**src/rtl/alu_pkg.sv**
```systemverilog
// Shared opcode and sequencer state definitions for the ALU command sequencer.
package alu_pkg;

  localparam int DATA_W = 4;

  typedef enum logic [2:0] {
    OP_ADD  = 3'b000,
    OP_SUB  = 3'b001,
    OP_LOAD = 3'b010,
    OP_AND  = 3'b011,
    OP_OR   = 3'b100,
    OP_XOR  = 3'b101,
    OP_SLT  = 3'b110,
    OP_EQ   = 3'b111
  } alu_op_e;

  typedef enum logic [1:0] {
    ST_IDLE = 2'b00,
    ST_EXEC = 2'b01,
    ST_OUT  = 2'b10
  } seq_state_e;

  // Comparisons and LOAD leave the accumulator to the caller; LOAD is bypassed.
  function automatic logic writes_acc(input logic [2:0] op);
    logic w;
    case (op)
      OP_ADD, OP_SUB, OP_AND, OP_OR, OP_XOR: w = 1'b1;
      default:                               w = 1'b0;
    endcase
    return w;
  endfunction

endpackage

```
**src/rtl/alu_core.sv**
```systemverilog
// Combinational 4-bit ALU: wrapped result plus zero/signed-overflow/carry flags.
module alu_core
  import alu_pkg::*;
(
  input  logic [3:0] a_i,
  input  logic [3:0] b_i,
  input  logic [2:0] op_i,
  output logic [3:0] res_o,
  output logic       zero_o,
  output logic       over_o,
  output logic       cout_o
);

  logic [4:0] sum_s;
  logic [4:0] diff_s;
  logic       add_ovf_s;
  logic       sub_ovf_s;
  logic       is_cmp_s;

  assign sum_s     = {1'b0, a_i} + {1'b0, b_i};
  assign diff_s    = {1'b0, a_i} + {1'b0, ~b_i} + 5'd1;
  assign add_ovf_s = (a_i[3] == b_i[3]) && (sum_s[3] != a_i[3]);
  assign sub_ovf_s = (a_i[3] != b_i[3]) && (diff_s[3] != a_i[3]);

  // Opcode decode; SLT/EQ report the flags of the underlying a-b subtraction.
  always_comb begin
    res_o    = 4'd0;
    over_o   = 1'b0;
    cout_o   = 1'b0;
    is_cmp_s = 1'b0;
    case (op_i)
      OP_ADD: begin
        res_o  = sum_s[3:0];
        over_o = add_ovf_s;
        cout_o = sum_s[4];
      end
      OP_SUB: begin
        res_o  = diff_s[3:0];
        over_o = sub_ovf_s;
        cout_o = diff_s[4];
      end
      OP_LOAD: res_o = b_i;
      OP_AND:  res_o = a_i & b_i;
      OP_OR:   res_o = a_i | b_i;
      OP_XOR:  res_o = a_i ^ b_i;
      OP_SLT: begin
        res_o    = {3'b000, diff_s[3] ^ sub_ovf_s};
        over_o   = sub_ovf_s;
        cout_o   = diff_s[4];
        is_cmp_s = 1'b1;
      end
      OP_EQ: begin
        res_o    = {3'b000, (diff_s[3:0] == 4'd0)};
        over_o   = sub_ovf_s;
        cout_o   = diff_s[4];
        is_cmp_s = 1'b1;
      end
      default: res_o = 4'd0;
    endcase
    if (op_i == OP_LOAD) begin
      zero_o = 1'b0;
    end else if (is_cmp_s) begin
      zero_o = (diff_s[3:0] == 4'd0);
    end else begin
      zero_o = (res_o == 4'd0);
    end
  end

endmodule

```
**src/rtl/alu_cmd_seq.sv**
```systemverilog
// Command sequencer: 2-entry command FIFO feeding an accumulator ALU with a
// valid/ready result register, sticky overflow and a completed-result counter.
module alu_cmd_seq
  import alu_pkg::*;
#(
  parameter int CNT_W = 8
) (
  input  logic             clk,
  input  logic             rst_n,
  input  logic             cmd_valid,
  output logic             cmd_ready,
  input  logic [2:0]       cmd_op,
  input  logic [3:0]       cmd_opnd,
  output logic             res_valid,
  input  logic             res_ready,
  output logic [3:0]       res_data,
  output logic             res_zero,
  output logic             res_over,
  output logic             res_cout,
  output logic [3:0]       acc,
  output logic             ovf_sticky,
  output logic [CNT_W-1:0] done_cnt
);

  logic [2:0]       fifo_op_q   [2];
  logic [3:0]       fifo_opnd_q [2];
  logic             wr_ptr_q, rd_ptr_q;
  logic [1:0]       count_q, count_d;
  logic             push_s, pop_s;

  seq_state_e       state_q;
  logic [2:0]       op_q;
  logic [3:0]       opnd_q, acc_q, res_data_q;
  logic             res_zero_q, res_over_q, res_cout_q, res_valid_q, ovf_q;
  logic [CNT_W-1:0] done_cnt_q;

  logic [3:0]       alu_res_s;
  logic             alu_zero_s, alu_over_s, alu_cout_s;

  alu_core u_alu (
    .a_i    (acc_q),
    .b_i    (opnd_q),
    .op_i   (op_q),
    .res_o  (alu_res_s),
    .zero_o (alu_zero_s),
    .over_o (alu_over_s),
    .cout_o (alu_cout_s)
  );

  assign cmd_ready  = (count_q != 2'd2);
  assign push_s     = cmd_valid && cmd_ready;
  assign res_valid  = res_valid_q;
  assign res_data   = res_data_q;
  assign res_zero   = res_zero_q;
  assign res_over   = res_over_q;
  assign res_cout   = res_cout_q;
  assign acc        = acc_q;
  assign ovf_sticky = ovf_q;
  assign done_cnt   = done_cnt_q;

  // Pop whenever the FSM is free to take the head: idle, or finishing a handshake.
  always_comb begin
    if (count_q == 2'd0) begin
      pop_s = 1'b0;
    end else if (state_q == ST_IDLE) begin
      pop_s = 1'b1;
    end else if (state_q == ST_OUT && res_ready) begin
      pop_s = 1'b1;
    end else begin
      pop_s = 1'b0;
    end
    case ({push_s, pop_s})
      2'b10:   count_d = count_q + 2'd1;
      2'b01:   count_d = count_q - 2'd1;
      default: count_d = count_q;
    endcase
  end

  // Command FIFO storage and pointers.
  always_ff @(posedge clk) begin
    if (!rst_n) begin
      wr_ptr_q <= 1'b0;
      rd_ptr_q <= 1'b0;
      count_q  <= 2'd0;
    end else begin
      if (push_s) begin
        fifo_op_q[wr_ptr_q]   <= cmd_op;
        fifo_opnd_q[wr_ptr_q] <= cmd_opnd;
        wr_ptr_q              <= ~wr_ptr_q;
      end
      if (pop_s) begin
        rd_ptr_q <= ~rd_ptr_q;
      end
      count_q <= count_d;
    end
  end

  // Sequencer FSM with accumulator, result register, sticky overflow and counter.
  always_ff @(posedge clk) begin
    if (!rst_n) begin
      state_q     <= ST_IDLE;
      op_q        <= 3'd0;
      opnd_q      <= 4'd0;
      acc_q       <= 4'd0;
      res_data_q  <= 4'd0;
      res_zero_q  <= 1'b0;
      res_over_q  <= 1'b0;
      res_cout_q  <= 1'b0;
      res_valid_q <= 1'b0;
      ovf_q       <= 1'b0;
      done_cnt_q  <= {CNT_W{1'b0}};
    end else begin
      case (state_q)
        ST_IDLE: begin
          if (pop_s) begin
            op_q    <= fifo_op_q[rd_ptr_q];
            opnd_q  <= fifo_opnd_q[rd_ptr_q];
            state_q <= ST_EXEC;
          end
        end
        ST_EXEC: begin
          res_valid_q <= 1'b1;
          state_q     <= ST_OUT;
          if (op_q == OP_LOAD) begin
            res_data_q <= opnd_q;
            res_zero_q <= 1'b0;
            res_over_q <= 1'b0;
            res_cout_q <= 1'b0;
            acc_q      <= opnd_q;
          end else begin
            res_data_q <= alu_res_s;
            res_zero_q <= alu_zero_s;
            res_over_q <= alu_over_s;
            res_cout_q <= alu_cout_s;
            if (alu_over_s) begin
              ovf_q <= 1'b1;
            end
            if (writes_acc(op_q)) begin
              acc_q <= alu_res_s;
            end
          end
        end
        ST_OUT: begin
          if (res_ready) begin
            res_valid_q <= 1'b0;
            done_cnt_q  <= done_cnt_q + {{(CNT_W-1){1'b0}}, 1'b1};
            if (pop_s) begin
              op_q    <= fifo_op_q[rd_ptr_q];
              opnd_q  <= fifo_opnd_q[rd_ptr_q];
              state_q <= ST_EXEC;
            end else begin
              state_q <= ST_IDLE;
            end
          end
        end
        default: state_q <= ST_IDLE;
      endcase
    end
  end

endmodule

```
**config.mk**
```make
export PLATFORM = ihp-sg13g2
export DESIGN_NAME = alu_cmd_seq
export DESIGN_NICKNAME = d
export VERILOG_FILES = /design/src/rtl/alu_pkg.sv /design/src/rtl/alu_core.sv /design/src/rtl/alu_cmd_seq.sv
export SDC_FILE = /design/constraint.sdc
export NUM_CORES = 1
export LEC_CHECK = 0
export ABC_AREA = 1
export BUFFER_PORTS_ARGS = -buffer_cell sg13g2_buf_4
export CAP_MARGIN = 15
export CORE_ASPECT_RATIO = 1.25
export CORE_MARGIN = 25
export CORE_UTILIZATION = 40
export CTS_CLUSTER_SIZE = 6
export DETAILED_ROUTE_END_ITERATION = 10
export PLACE_DENSITY_LB_ADDON = 0.12
export SYNTH_ARGS = -nofsm -noshare
export SYNTH_HDL_FRONTEND = slang
export SYNTH_SLANG_ARGS = --single-unit
```
**constraint.sdc**
```tcl
create_clock -name clk -period 2 [get_ports clk]
set_input_delay 0 -clock clk [delete_from_list [all_inputs] [get_ports clk]]
set_output_delay 0 -clock clk [all_outputs]
set_load 0.005 [all_outputs]
```
* Yosys cells after proc, flatten, opt, wreduce, memory -nomap -nowiden
Memories as Yosys holds them, arrays and structs flattened. A register that Yosys moved wholly into a read port is not among the register bits.
Index checks and enable logic that the tools add are counted.
** Word-level totals
- Output and inout port bits :: 22
- Bits in writable memories :: 14
- Bits in registers :: 34
- Word-level logic and storage cells :: 108
- Input port bits :: 11
- Memories kept :: 2
** Cells by class
- Muxes and demuxes :: 38
- Reduce and logical (&&, ||, !) cells :: 22
- Add/sub/neg operators :: 6
- Bitwise gates (word level) :: 8
- Equality and inequality tests :: 18
** Memory list
- fifo_opnd_q :: depth 2, width 4, rd ports 1, clocked after memory_dff 1, write ports 1, line alu_cmd_seq.sv:26 : logic [3:0] fifo_opnd_q [2];
- fifo_op_q :: depth 2, width 3, rd ports 1, clocked after memory_dff 1, write ports 1, line alu_cmd_seq.sv:25 : logic [2:0] fifo_op_q [2];
** Operator list (number)
- 4-bit one-hot mux with 8 select lines :: 1
- 1-bit 2-to-1 mux :: 21
- 4-bit 2-to-1 mux :: 5
- 3-bit equality test (second input constant) :: 4
- 4-bit by 4-bit adder with 5-bit output :: 2
- 2-bit AND reduction :: 5
- 8-bit by 1-bit adder with 8-bit output (second input constant) :: 1
- 4-bit logical NOT :: 2
- 4-bit one-hot mux with 2 select lines :: 1
- 2-bit nonzero test :: 4
- 3-bit by 2-bit equality test with 1-bit output (second input constant) :: 2
- 3-bit 2-to-1 mux :: 2
- 2-bit != test (second input constant) :: 3
- 1-bit one-hot mux with 2 select lines :: 3
- 2-bit one-hot mux with 3 select lines :: 1
- 3-bit one-hot mux with 2 select lines :: 1
- 5-bit by 1-bit adder with 5-bit output (second input constant) :: 1
- 5-bit OR reduction :: 1
- 4-bit bitwise AND :: 1
- 2-bit by 1-bit equality test with 1-bit output (second input constant) :: 2
- 2-bit equality test (second input constant) :: 2
- 1-bit logical AND :: 4
- 2-bit logical NOT :: 2
- 2-bit 2-to-1 mux :: 2
- other kinds (15) :: 19

* Longest topological paths before layout
Gate-level depths: netlist of run 1.
- Depth in word-level cells :: 10
- Gate-level depth with buffers :: 17
- Mapped depth without buffers :: 17

* Modules after synthesis
A second synthesis of run 1 with hierarchy kept.
** Unflattened totals
- Cells, all modules :: 345
- Area, all modules :: 4996.8 um2
** Modules (own cells, without submodules)
- alu_cmd_seq :: times used 1, cells each 230, seq. area each 2400.5 um2, area each 3951.8 um2
- alu_core :: times used 1, cells each 115, seq. area each 0.0 um2, area each 1045.1 um2

* Least setup slack after synthesis of run 1
Ideal clock, no wire load.
- Path type :: flip-flop to flip-flop
- Start :: reg state_q[1]
- End :: reg done_cnt_q[7] (netlist: done_cnt[7])
- Buffers on the path :: 0
- Setup time :: 0.125 ns
- Data arrival time :: 1.046 ns
- Period minus slack after synthesis :: 1.170 ns
- Required time :: 1.875 ns
- Stages on the path, launching flop included :: 18
- Slack :: 0.830 ns
- Cells stage by stage :: dfrbpq_1 inv_4 nor3_2 and2_2 nand2_2 inv_2 nand2_2 inv_2 nand2_2 inv_2 nand2_2 inv_2 nand2_2 inv_2 nand2_2 inv_2 nor2_2 nor3_2
** On the way
- Longest elaborated chain between the ends :: 2
** Ends and longest elaborated chain
- start: declaration :: line alu_cmd_seq.sv:31 : seq_state_e state_q;
- start signal: assignment :: line alu_cmd_seq.sv:101 : state_q <= ST_IDLE;
- start signal: assignment :: line alu_cmd_seq.sv:118 : state_q <= ST_EXEC;
- start signal: assignment :: line alu_cmd_seq.sv:123 : state_q <= ST_OUT;
- 2-bit equality test :: line alu_cmd_seq.sv:113 : case (state_q)
- 2-bit AND reduction (no line)
- end signal: assignment :: line alu_cmd_seq.sv:111 : done_cnt_q <= {CNT_W{1'b0}};
- end signal: assignment :: line alu_cmd_seq.sv:146 : done_cnt_q <= done_cnt_q + {{(CNT_W-1){1'b0}}, 1'b1};
- end: declaration :: line alu_cmd_seq.sv:35 : logic [CNT_W-1:0] done_cnt_q;
No other way between the ends.
A chain may end at the register's enable or synchronous reset.

* Worst setup path in the final report of run 1
- Start :: reg acc_q[1] (netlist: acc[1])
- End :: reg res_zero_q (netlist: res_zero)
** On the way
- Longest elaborated chain between the ends :: 9
- Elaborated cells on any way between the ends :: 14
- Classes of those cells :: 3 x add/sub; 1 x eq/ne; 3 x mux; 4 x bitwise; 3 x reduce/logical
** Ends and longest elaborated chain
- start: declaration :: line alu_cmd_seq.sv:33 : logic [3:0] opnd_q, acc_q, res_data_q;
- start signal: assignment :: line alu_cmd_seq.sv:129 : acc_q <= opnd_q;
- start signal: assignment :: line alu_cmd_seq.sv:139 : acc_q <= alu_res_s;
- 4-bit by 4-bit adder with 5-bit output :: line alu_core.sv:21 : assign diff_s = {1'b0, a_i} + {1'b0, ~b_i} + 5'd1;
- 5-bit by 1-bit adder with 5-bit output :: line alu_core.sv:21
- 1-bit != test :: line alu_core.sv:23 : assign sub_ovf_s = (a_i[3] != b_i[3]) && (diff_s[3] != a_i[3]);
- 1-bit logical AND :: line alu_core.sv:23
- 1-bit XOR :: line alu_core.sv:47 : res_o = {3'b000, diff_s[3] ^ sub_ovf_s};
- 4-bit one-hot mux with 8 select lines :: line alu_core.sv:31 : case (op_i)
- 4-bit logical NOT :: line alu_core.sv:65 : zero_o = (res_o == 4'd0);
- 1-bit 2-to-1 mux * :: line alu_core.sv:62 : end else if (is_cmp_s) begin
- 1-bit 2-to-1 mux * :: line alu_cmd_seq.sv:124 : if (op_q == OP_LOAD) begin
- end signal: assignment :: line alu_cmd_seq.sv:132 : res_zero_q <= alu_zero_s;
- end: declaration :: line alu_cmd_seq.sv:34 : logic res_zero_q, res_over_q, res_cout_q, res_valid_q, ovf_q;
Mark *: on every way between the ends. The rest lies on a longest branch, timed or not.

==> qor.csv, run 1 <==
stage,metric,value,unit
outcome,outcome,completed,
sta,Final Max Slew Viols,0,
place,cell count after placement,411,
floorplanning,Row Count,31,
finish,share of layout cells above drive strength 1,0.1613,
detailed_routing,WL Metal2,4.596,mm
sta,Final Cycle Share,0.6836,
cts,maximum root-to-sink buffer count,2,
detailed_routing,Metal4 wire len,94,um
sta,final number of setup-violating endpoints,0,
synthesis,Mapped Cells,331,
critical_path,CP top delay family,simple AND/OR/NAND/NOR gates,
synthesis,register area share after synthesis,0.5050,
synthesis,"Distinct cells, synth",26,
worst_hold_path,HP Class,input pin to flop,
critical_path,Setup CP Type,flop to flop,
cts,H-tree depth,3,
synthesis,largest family of logic cells by synthesized area,simple AND/OR/NAND/NOR gates,
cts,"Reg clk slew, reported paths",0.05,ns
synthesis,Synth Register Bits,49,
global_routing,GRT Total Usage,0.04541,
global_routing,Metal3 Track Usage GR,0.06664,
sta,Worst Clk Skew,0.005547,ns
sta,pins over their fanout limit,0,
pwr,Pwr Density,577.4,mW/mm2
detailed_routing,WL final,7.870,mm
global_routing,largest net degree at the start of global routing,9,
finish,"commonest non-fill, non-tap cell in the layout",nand2_1,
worst_hold_path,Hold Path End,state_q[1]$_SDFFE_PN0P_,
detailed_routing,Final ANT Viol Nets,0,
critical_path,register-to-register setup slack,0.63,ns
global_routing,vias in the first global route,2197,
cts,cts bufs inserted,9,
detailed_routing,drt first pass iters,4,
detailed_routing,total number of vias,2182,
floorplanning,I/O pin total,33,
floorplanning,Die Area,0.02535,mm2
finish,most frequent cells in the layout,"nand2_1, dfrbpq_1, tiehi",
critical_path,CP Buf/Inv Count,0,
synthesis,Compound-Gate Fraction of Synth Area,0.1496,
detailed_routing,via density per instance,5.028,
worst_hold_path,Hold Path Stages,3,
critical_path,Critical Path AT,1.48,ns
sta,Hold Fails Final Rpt,0,
critical_path,Startpoint Class,flop,
synthesis,mux contribution to synthesized area,0.003817,
sta,setup tns final,0,ns
detailed_routing,initial drt markers,60,
global_routing,Metal2 Use GR,0.1220,
critical_path,critical path's largest stage delay,0.25,ns
synthesis,Mapped Avg Cell Area,14.36,um2
finish,FILL cells,692,
synthesis,Yosys Warn Count,1,
finish,Area Overhead vs Synth,22.56,%
floorplanning,core area,0.01136,mm2
critical_path,worst r2r path cells,13,
synthesis,synthesized area,0.004754,mm2
detailed_routing,Metal3 wire len,3.179,mm
global_routing,GRT Max-Usage Layer,Metal2,
global_routing,global-route wire length before repair,12.76,mm
floorplanning,Well Taps,0,
sta,Tmin final,1.367,ns
sta,max_slew headroom,0.8688,
critical_path,Worst setup EP type,flop,
finish,Multi-input gate area,0.002030,mm2
finish,ANT cells,0,
critical_path,r2r endpoint,res_zero$_SDFFE_PN0P_,
place,GPL Wtd Cong,0.4849,
critical_path,CP max-delay cell,dfrbpq_1,
critical_path,crit path cell chain,"nand2_1, nand2_2, nand2_2, nand2_1, nand2_2, nand2_2, nand2_2, a21oi_1, nor2b_2, nand2_1, nand2_1, nand2_1, a21oi_1",
critical_path,WP data required,2.11,ns
cts,post-CTS sizing,0,
detailed_routing,DRC violation count after routing,0,
finish,final std cells w/o fill,434,
critical_path,worst-path fanout max,6,
sta,RSZ-0062 raised after global routing,no,
place,Port Buffers,32,
synthesis,post-synthesis simple-gate area fraction,0.2706,
detailed_routing,Routed WL per cell,18.13,um
worst_hold_path,worst hold path startpoint,res_ready,
finish,FF/Latch Area,0.002400,mm2
cts,clk sinks,49,
global_routing,global routing usage on Metal4,0,
finish,Final nets,440,
cts,CTS tree,done,
pwr,maximum vdd drop,0.008808,V
synthesis,XOR/XNOR Fraction of Synth Area,0.003053,
cts,root buffer cell,buf_4,
run,max-cap violations,0,
critical_path,reg2reg start,acc[1]$_SDFFE_PN0P_,
place,dpl hpwl,6.270,mm
cts,Worst-Skew Late Latency,0.24,ns
global_routing,initial antenna violation count,0,
sta,FMAX,0.7314,GHz
floorplanning,Die X,147.5,um
sta,slew at the pin with the worst max-slew slack,0.3290,ns
pwr,LEAKAGE,369.3,nW
global_routing,remaining global-route overflow,0,
floorplanning,initial core utilization,0.4184,
floorplanning,Die Y,171.9,um
-- metrics by stage --
stage / area, um2 / setup WS, ns / hold WS (ns) / power (mW) / util
finish: 5826 / 0.6328 / 0.02753 / 3.364 / 0.5128
global route: 5826 / 0.4914 / 0.001786 / 3.620 / 0.5128
CTS: 5826 / 0.6074 / 0.01495 / 3.395 / 0.5128
detailed placement: 5543 / 0.6363 / 0.1971 / 2.976 / 0.4879
global placement: 5543 / 0.6498 / 0.1939 / 2.979 / 0.4879
floorplan: 5102 / 0.8298 / 0.1242 / 2.684 / -
-- how the worst max path moves through the flow --
stage	start	end	slack (ns)	cells past startpoint
6_report	acc[1]$_SDFFE_PN0P_	res_zero$_SDFFE_PN0P_	0.63	13
3_5_place_dp	acc[1]$_SDFFE_PN0P_	res_zero$_SDFFE_PN0P_	0.64	13
4_1_cts	acc[1]$_SDFFE_PN0P_	res_zero$_SDFFE_PN0P_	0.61	13
3_3_place_gp	acc[1]$_SDFFE_PN0P_	res_zero$_SDFFE_PN0P_	0.65	13
5_1_grt	acc[1]$_SDFFE_PN0P_	res_zero$_SDFFE_PN0P_	0.49	13
2_1_floorplan	state_q[1]$_SDFFE_PN0P_	done_cnt[7]$_SDFFE_PN0P_	0.83	17
-- registers in the layout (all words and copies together) (netlist names), named ones only --
register and cells:
res_over 1, wr_ptr_q 1, res_data 4, res_zero 1
fifo_op_q 6, res_valid 1, opnd_q 4, count_q 2
ovf_sticky 1, done_cnt 8, fifo_opnd_q 8, acc 4
state_q 2, res_cout 1, rd_ptr_q 1, op_q 3
-- layout make-up --
cell class,count,share of cell area
Clock buffer,9,0.02242
Clock inverter,7,0.006540
Inverter,37,0.03768
Multi-Input combinational cell,234,0.3485
Sequential cell,49,0.4120
Tie cell,49,0.06104
Timing Repair Buffer,49,0.1118
-- metal layers --
metal   vias up  part of all wire
Metal1     1260                 -
Metal2      906              0.58
Metal3       16              0.40
Metal4        0             0.012
Metal5        -                 0
-- worst reg2reg max path: cells and delay by family, from the launching register on --
kind	cells	stage delay [ns]
DFF	1	0.25
AOI/OAI and AO/OA	2	0.15
and+or+nand+nor	11	0.86
-- cells by family after synthesis --
kind of cell              count (synthesis)
and+or+nand+nor                         154
AOI/OAI and AO/OA                        78
DFF                                      49
buffers and inverters                    47
xor gates and xnor gates                  1
muxes                                     1
other                                     1
-- cells in the mapped netlist, drive strengths merged --
| cell type | instances | area [um2] |
|---|---|---|
| nor2b | 11 | 103.4 |
| inv | 37 | 219.5 |
| dfrbpq | 49 | 2400 |
| nand2b | 6 | 54.43 |
| nand3b | 1 | 12.70 |
| mux2 | 1 | 18.14 |
| nor2 | 29 | 221.4 |
| a21o | 1 | 12.70 |
| a21oi | 39 | 353.8 |
| o21ai | 38 | 344.7 |
| and2 | 2 | 19.96 |
| nand3 | 13 | 117.9 |
| nor3 | 13 | 132.5 |
| buf | 10 | 96.16 |
| tiehi | 1 | 7.258 |
| xor2 | 1 | 14.52 |
| nand2 | 79 | 624.2 |
-- repair_timing --
action / CTS / global route
setup buffers: 0 / 0
endpoints found under the hold margin: 14 / 0
hold buffers: 7 / 0
-- power by group --
part           switching [mW]  total [mW]  internal, mW
Sequential              0.155        1.89          1.74
Combinational           0.631        1.07         0.439
Clock                   0.225       0.401         0.176
Total                    1.01        3.36          2.35
No activity file was read; power rests on OpenSTA's default activity.
==> inputs of run 2 (changes only) <==
==> constraint.sdc (replaced) <==
create_clock -name clk -period 1.1 [get_ports clk]
set_input_delay 0 -clock clk [delete_from_list [all_inputs] [get_ports clk]]
set_output_delay 0 -clock clk [all_outputs]
set_load 0.005 [all_outputs]
==> qor.csv, run 2 (same netlist as run 1, synthesis figures left out) <==
stage,metric,value,unit,change
outcome,outcome,finished with violations,,was completed
outcome,failing checks,negative setup slack,,
pwr,LEAKAGE,313.8,nW,was 369.3 nW
cts,clk sinks,49,,unchanged
floorplanning,Row Count,31,,unchanged
sta,Final Cycle Share,1.108,,was 0.6836
finish,ANT cells,0,,unchanged
cts,root buffer cell,buf_4,,unchanged
detailed_routing,Metal3 wire len,3.489,mm,was 3.179 mm
cts,H-tree depth,3,,unchanged
worst_hold_path,Hold Path Stages,4,,was 3
sta,Worst Clk Skew,0.01002,ns,was 0.005547 ns
global_routing,vias in the first global route,2585,,was 2197
sta,pins over their fanout limit,0,,unchanged
detailed_routing,DR top layer,Metal5,,was Metal4
detailed_routing,initial drt markers,137,,was 60
sta,final number of setup-violating endpoints,15,,was 0
global_routing,remaining global-route overflow,0,,unchanged
detailed_routing,total number of vias,2635,,was 2182
pwr,Seq pwr share,0.470,,was 0.563
finish,"Core Util, Final",0.6078,,was 0.5128
detailed_routing,WL Metal2,5.696,mm,was 4.596 mm
pwr,switch share,0.3121,,was 0.3005
place,dpl hpwl,7.153,mm,was 6.270 mm
place,GPL Wtd Cong,0.4860,,was 0.4849
global_routing,initial antenna violation count,0,,unchanged
sta,RSZ-0062 raised after global routing,yes,,was no
cts,CTS tree,done,,unchanged
sta,max_slew headroom,0.9069,,was 0.8688
floorplanning,initial core utilization,0.4184,,unchanged
sta,Tmin final,1.219,ns,was 1.367 ns
critical_path,WP data required,1.21,ns,was 2.11 ns
detailed_routing,Routed WL per cell,17.61,um,was 18.13 um
sta,FMAX,0.8204,GHz,was 0.7314 GHz
finish,share of layout cells above drive strength 1,0.2705,,was 0.1613
pwr,combinational share of power,0.429,,was 0.318
sta,slew at the pin with the worst max-slew slack,0.2333,ns,was 0.3290 ns
cts,Worst-Skew Late Latency,0.24,ns,about the same
cts,"Reg clk slew, reported paths",0.05,ns,about the same
pwr,switching power,2.266,mW,was 1.011 mW
critical_path,Setup CP Type,flop to flop,,unchanged
floorplanning,core area,0.01136,mm2,unchanged
critical_path,Worst setup EP type,flop,,unchanged
floorplanning,Die Y,171.9,um,unchanged
sta,setup tns final,-0.9994,ns,was 0 ns
finish,most frequent cells in the layout,"buf_1, nand2_1, tiehi",,"was nand2_1, dfrbpq_1, tiehi"
sta,post-route worst setup slack,-0.1190,ns,was 0.6328 ns
pwr,clock power share,0.101,,was 0.119
detailed_routing,drt first pass iters,4,,unchanged
pwr,Pwr Density,1052,mW/mm2,was 577.4 mW/mm2
detailed_routing,Metal4 wire len,251,um,was 94 um
pwr,internal power,4.995,mW,was 2.353 mW
global_routing,GRT Total Usage,0.05130,,was 0.04541
cts,maximum root-to-sink buffer count,2,,unchanged
finish,Final nets,542,,was 440
critical_path,worst r2r path cells,14,,was 13
critical_path,worst-path fanout max,4,,was 6
floorplanning,Well Taps,0,,unchanged
place,cell count after placement,482,,was 411
global_routing,global-route wire length before repair,14.80,mm,was 12.76 mm
detailed_routing,via density per instance,4.916,,was 5.028
worst_hold_path,HP Class,input pin to flop,,unchanged
finish,"commonest non-fill, non-tap cell in the layout",buf_1,,was nand2_1
sta,Final Max Slew Viols,0,,unchanged
detailed_routing,DRC violation count after routing,0,,unchanged
sta,Hold Fails Final Rpt,0,,unchanged
critical_path,Critical Path AT,1.33,ns,was 1.48 ns
sta,hold_ws,0.08129,ns,was 0.02753 ns
critical_path,Startpoint Class,flop,,unchanged
floorplanning,Die X,147.5,um,unchanged
place,dpl ws,-0.1227,ns,was 0.6363 ns
run,max-cap violations,0,,unchanged
detailed_routing,Final ANT Viol Nets,0,,unchanged
finish,Area Overhead vs Synth,45.27,%,was 22.56%
detailed_routing,WL final,9.439,mm,was 7.870 mm
pwr,maximum vdd drop,0.01886,V,was 0.008808 V
floorplanning,Die Area,0.02535,mm2,unchanged
finish,final std cells w/o fill,536,,was 434
place,Port Buffers,32,,unchanged
cts,cts bufs inserted,9,,unchanged
floorplanning,I/O pin total,33,,unchanged
global_routing,largest net degree at the start of global routing,9,,unchanged
run 2: cell count changes in the layout (fill, tap and decap cells not counted), moves of 4 or more:
cell      delta
nand2_2     +16
nand2_1     -16
nor3_2       +7
nor2_1      -12
inv_1        -6
nor3_1       -7
dfrbpq_1    -11
inv_2        +4
nor2_2      +12
buf_1       +81
dfrbpq_2    +11
buf_2       +12
buf_4        +4
buf_8        +4
run 2: what timing repair did:
item	CTS	global route
pin swaps	18	23
setup buffers	13	19
endpoints found under the setup margin	14	25
hold endpoints to repair	19	0
hold buffers	8	0
resized for setup	20	38
cloned	0	0
run 2: final cells by class:
class	count	area (um2)
fillers	645	4456
flip-flops and latches	49	2420
tie cells	49	355.6
multi-input cells	234	2199
clock buffers	9	130.6
repair buffers	151	1517
inverters	37	244.9
clock inverters	7	38.10
run 2: power groups by stage:
stage | clock network [mW] | registers (mW) | logic (mW)
CTS | 0.768 | 3.42 | 2.74
global placement | 0 | 3.42 | 2.51
finish | 0.731 | 3.42 | 3.11
global route | 0.846 | 3.47 | 3.49
floorplan | 0 | 3.42 | 1.49
detailed placement | 0 | 3.44 | 2.53
run 2: worst max-delay path: stages (launching register included):
cell and delay [ns]:
dfrbpq_2 0.22, inv_2 0.04, nand2_2 0.05, buf_1 0.08, buf_1 0.08, buf_1 0.07, nand2_1 0.04, o21ai_1 0.08
nor2_2 0.06, nor2b_1 0.10, nor2b_1 0.10, nand2_1 0.05, nand2_1 0.04, nand2_1 0.05, a21oi_1 0.06
run 2: final timing paths:
check	from	endpoint	slack, ns
setup / recovery	acc[1]$_SDFFE_PN0P_	res_zero$_SDFFE_PN0P_	-0.12
hold / removal	cmd_valid	wr_ptr_q$_SDFFE_PN0P_	0.08
setup reg to reg	acc[1]$_SDFFE_PN0P_	res_zero$_SDFFE_PN0P_	-0.12
hold reg to reg	rd_ptr_q$_SDFFE_PN0P_	rd_ptr_q$_SDFFE_PN0P_	0.29
run 2: per-layer routing:
metal / global-route usage / up-vias
Metal3: 0.07275 / 49
Metal5: 0 / -
Metal2: 0.1411 / 1116
Metal1: - / 1468
Metal4: 0 / 2
run 2: through the flow:
stage	power (mW)	cell area, um2
6_report	7.262	6906
5_1_grt	7.800	6906
4_1_cts	6.920	6595
3_5_place_dp	5.970	6147
3_3_place_gp	5.931	6147
2_1_floorplan	4.911	5133
==> inputs of run 3 (changes only) <==
--- a/config.mk
+++ b/config.mk
@@ -10,7 +10,7 @@
 export CAP_MARGIN = 15
 export CORE_ASPECT_RATIO = 1.25
 export CORE_MARGIN = 25
-export CORE_UTILIZATION = 40
+export CORE_UTILIZATION = 52
 export CTS_CLUSTER_SIZE = 6
 export DETAILED_ROUTE_END_ITERATION = 10
 export PLACE_DENSITY_LB_ADDON = 0.12
==> qor.csv, run 3 (same netlist as run 1, synthesis figures left out) <==
stage,metric,value,unit,change
sta,slew at the pin with the worst max-slew slack,0.2038,ns,was 0.2333 ns
sta,Final Cycle Share,1.142,,was 1.108
cts,maximum root-to-sink buffer count,2,,unchanged
cts,H-tree depth,3,,unchanged
global_routing,largest net degree at the start of global routing,9,,unchanged
worst_hold_path,Hold Path End,state_q[1]$_SDFFE_PN0P_,,was wr_ptr_q$_SDFFE_PN0P_
critical_path,Setup CP Type,flop to flop,,unchanged
cts,cts bufs inserted,9,,unchanged
sta,RSZ-0062 raised after global routing,yes,,unchanged
floorplanning,Die Y,156.9,um,was 171.9 um
finish,most frequent cells in the layout,"buf_1, nand2_1, tiehi",,unchanged
detailed_routing,via density per instance,4.990,,was 4.916
critical_path,r2r endpoint,res_zero$_SDFFE_PN0P_,,unchanged
finish,ANT cells,0,,unchanged
pwr,LEAKAGE,165.8,nW,was 313.8 nW
outcome,outcome,finished with violations,,unchanged
cts,Worst-Skew Late Latency,0.24,ns,about the same
pwr,switch share,0.3121,,about the same
floorplanning,core area,0.008671,mm2,was 0.01136 mm2
finish,FILL cells,411,,was 645
worst_hold_path,HP Class,input pin to flop,,unchanged
critical_path,Startpoint Class,flop,,unchanged
cts,"Reg clk slew, reported paths",0.05,ns,about the same
detailed_routing,total number of vias,2565,,was 2635
finish,"commonest non-fill, non-tap cell in the layout",buf_1,,unchanged
finish,Final nets,520,,was 542
pwr,Pwr Density,1065,mW/mm2,was 1052 mW/mm2
sta,Worst Clk Skew,0.008378,ns,was 0.01002 ns
critical_path,Critical Path AT,1.37,ns,was 1.33 ns
cts,CTS tree,done,,unchanged
critical_path,worst r2r path cells,12,,was 14
detailed_routing,drt first pass iters,4,,unchanged
place,area post-placement,0.006111,mm2,was 0.006147 mm2
pwr,switching power,2.201,mW,was 2.266 mW
sta,final number of setup-violating endpoints,11,,was 15
critical_path,WP data required,1.21,ns,about the same
sta,post-route worst setup slack,-0.1562,ns,was -0.1190 ns
sta,FMAX,0.7960,GHz,was 0.8204 GHz
finish,Area Overhead vs Synth,39.31,%,was 45.27%
place,GPL Wtd Cong,0.5084,,was 0.4860
floorplanning,Die X,135.5,um,was 147.5 um
outcome,failing checks,negative setup slack,,unchanged
floorplanning,initial core utilization,0.5482,,was 0.4184
detailed_routing,initial drt markers,175,,was 137
place,Port Buffers,32,,unchanged
global_routing,GRT Total Usage,0.06300,,was 0.05130
detailed_routing,Final ANT Viol Nets,0,,unchanged
floorplanning,Die Area,0.02126,mm2,was 0.02535 mm2
floorplanning,Well Taps,0,,unchanged
critical_path,worst-path fanout max,4,,unchanged
place,cell count after placement,480,,was 482
cts,clk sinks,49,,unchanged
pwr,maximum vdd drop,0.009573,V,was 0.01886 V
critical_path,register-to-register setup slack,-0.16,ns,was -0.12 ns
global_routing,global-route wire length before repair,14.97,mm,was 14.80 mm
finish,share of layout cells above drive strength 1,0.2490,,was 0.2705
global_routing,vias in the first global route,2555,,was 2585
detailed_routing,Routed WL per cell,18.16,um,was 17.61 um
floorplanning,I/O pin total,33,,unchanged
pwr,Seq pwr share,0.485,,was 0.470
place,dpl hpwl,7.313,mm,was 7.153 mm
sta,pins over their fanout limit,0,,unchanged
sta,hold_ws,0.04761,ns,was 0.08129 ns
critical_path,reg2reg start,acc[0]$_SDFFE_PN0P_,,was acc[1]$_SDFFE_PN0P_
detailed_routing,WL final,9.334,mm,was 9.439 mm
floorplanning,Row Count,27,,was 31
cts,root buffer cell,buf_4,,unchanged
sta,max_slew headroom,0.9187,,was 0.9069
critical_path,Worst setup EP type,flop,,unchanged
run,max-cap violations,0,,unchanged
worst_hold_path,Hold Path Stages,3,,was 4
finish,Final Instance Area,0.006623,mm2,was 0.006906 mm2
sta,Tmin final,1.256,ns,was 1.219 ns
pwr,Tot Pwr,7.052,mW,was 7.262 mW
detailed_routing,DRC violation count after routing,0,,unchanged
pwr,internal power,4.851,mW,was 4.995 mW
pwr,clock power share,0.104,,was 0.101
global_routing,initial antenna violation count,0,,unchanged
finish,final std cells w/o fill,514,,was 536
global_routing,remaining global-route overflow,0,,unchanged
pwr,combinational share of power,0.411,,was 0.429
sta,Hold Fails Final Rpt,0,,unchanged
sta,Final Max Slew Viols,0,,unchanged
worst_hold_path,worst hold path startpoint,res_ready,,was cmd_valid
==> run 3: metal layers <==
metal,track usage,vias to the layer above,wire length [um]
Metal1,-,1424,-
Metal2,0.1795,1081,5602
Metal3,0.08329,60,3427
Metal4,0,0,304
Metal5,0,-,0
==> run 3: power groups by stage <==
stage	logic [mW]	registers [mW]	clock network, mW
after floorplan	1.49	3.42	0
after global placement	2.44	3.42	0
after detailed placement	2.52	3.44	0
after CTS	2.71	3.41	0.756
after global routing	3.20	3.47	0.834
final	2.90	3.42	0.736
==> run 3: area by class of cell <==
cell class	count	area, um2	area share
repair buffers	129	1308	0.1975
tie cells	49	355.6	0.05370
flip-flops and latches	49	2417	0.3649
clock buffers	9	130.6	0.01973
inverters	37	232.2	0.03507
clock inverters	7	38.10	0.005753
multi-input cells	234	2141	0.3233
==> run 3: stage by stage <==
stage                      TNS, ns  setup slack, ns    util
after floorplan           -0.02874         -0.02874       -
after global placement     -0.2446          -0.1037  0.7048
after detailed placement   -0.5749          -0.1166  0.7048
after CTS                  -0.7164          -0.1034  0.7510
after global routing        -1.957          -0.2373  0.7638
final                      -0.7819          -0.1562  0.7638
==> run 3: worst max-delay path by stage <==
stage / startpoint / to / slack [ns] / cells past startpoint
after floorplan: state_q[1]$_SDFFE_PN0P_ / done_cnt[7]$_SDFFE_PN0P_ / -0.03 / 17
after global placement: opnd_q[2]$_SDFFE_PN0P_ / res_zero$_SDFFE_PN0P_ / -0.10 / 15
after detailed placement: opnd_q[2]$_SDFFE_PN0P_ / res_zero$_SDFFE_PN0P_ / -0.12 / 15
after CTS: acc[0]$_SDFFE_PN0P_ / res_zero$_SDFFE_PN0P_ / -0.10 / 13
after global routing: opnd_q[1]$_SDFFE_PN0P_ / res_zero$_SDFFE_PN0P_ / -0.24 / 14
final: acc[0]$_SDFFE_PN0P_ / res_zero$_SDFFE_PN0P_ / -0.16 / 12
==> run 3: timing repair <==
action | CTS | global route
setup buffers | 7 | 6
pin swaps | 11 | 20
resized for setup | 15 | 23
setup endpoints to repair | 12 | 17
hold endpoints to repair | 16 | 0
hold buffers | 8 | 0
==> run 3: critical path, cell delays in order (launching register included) <==
cell and delay, ns:
dfrbpq_2 0.21, nand2b_1 0.15, nand2_2 0.08, buf_1 0.08
nand3_1 0.11, nand3_1 0.07, nand2_2 0.06, nor2b_1 0.06
nor2b_1 0.11, nand2_1 0.06, nand2_1 0.04, nand2_1 0.05
a21oi_1 0.07
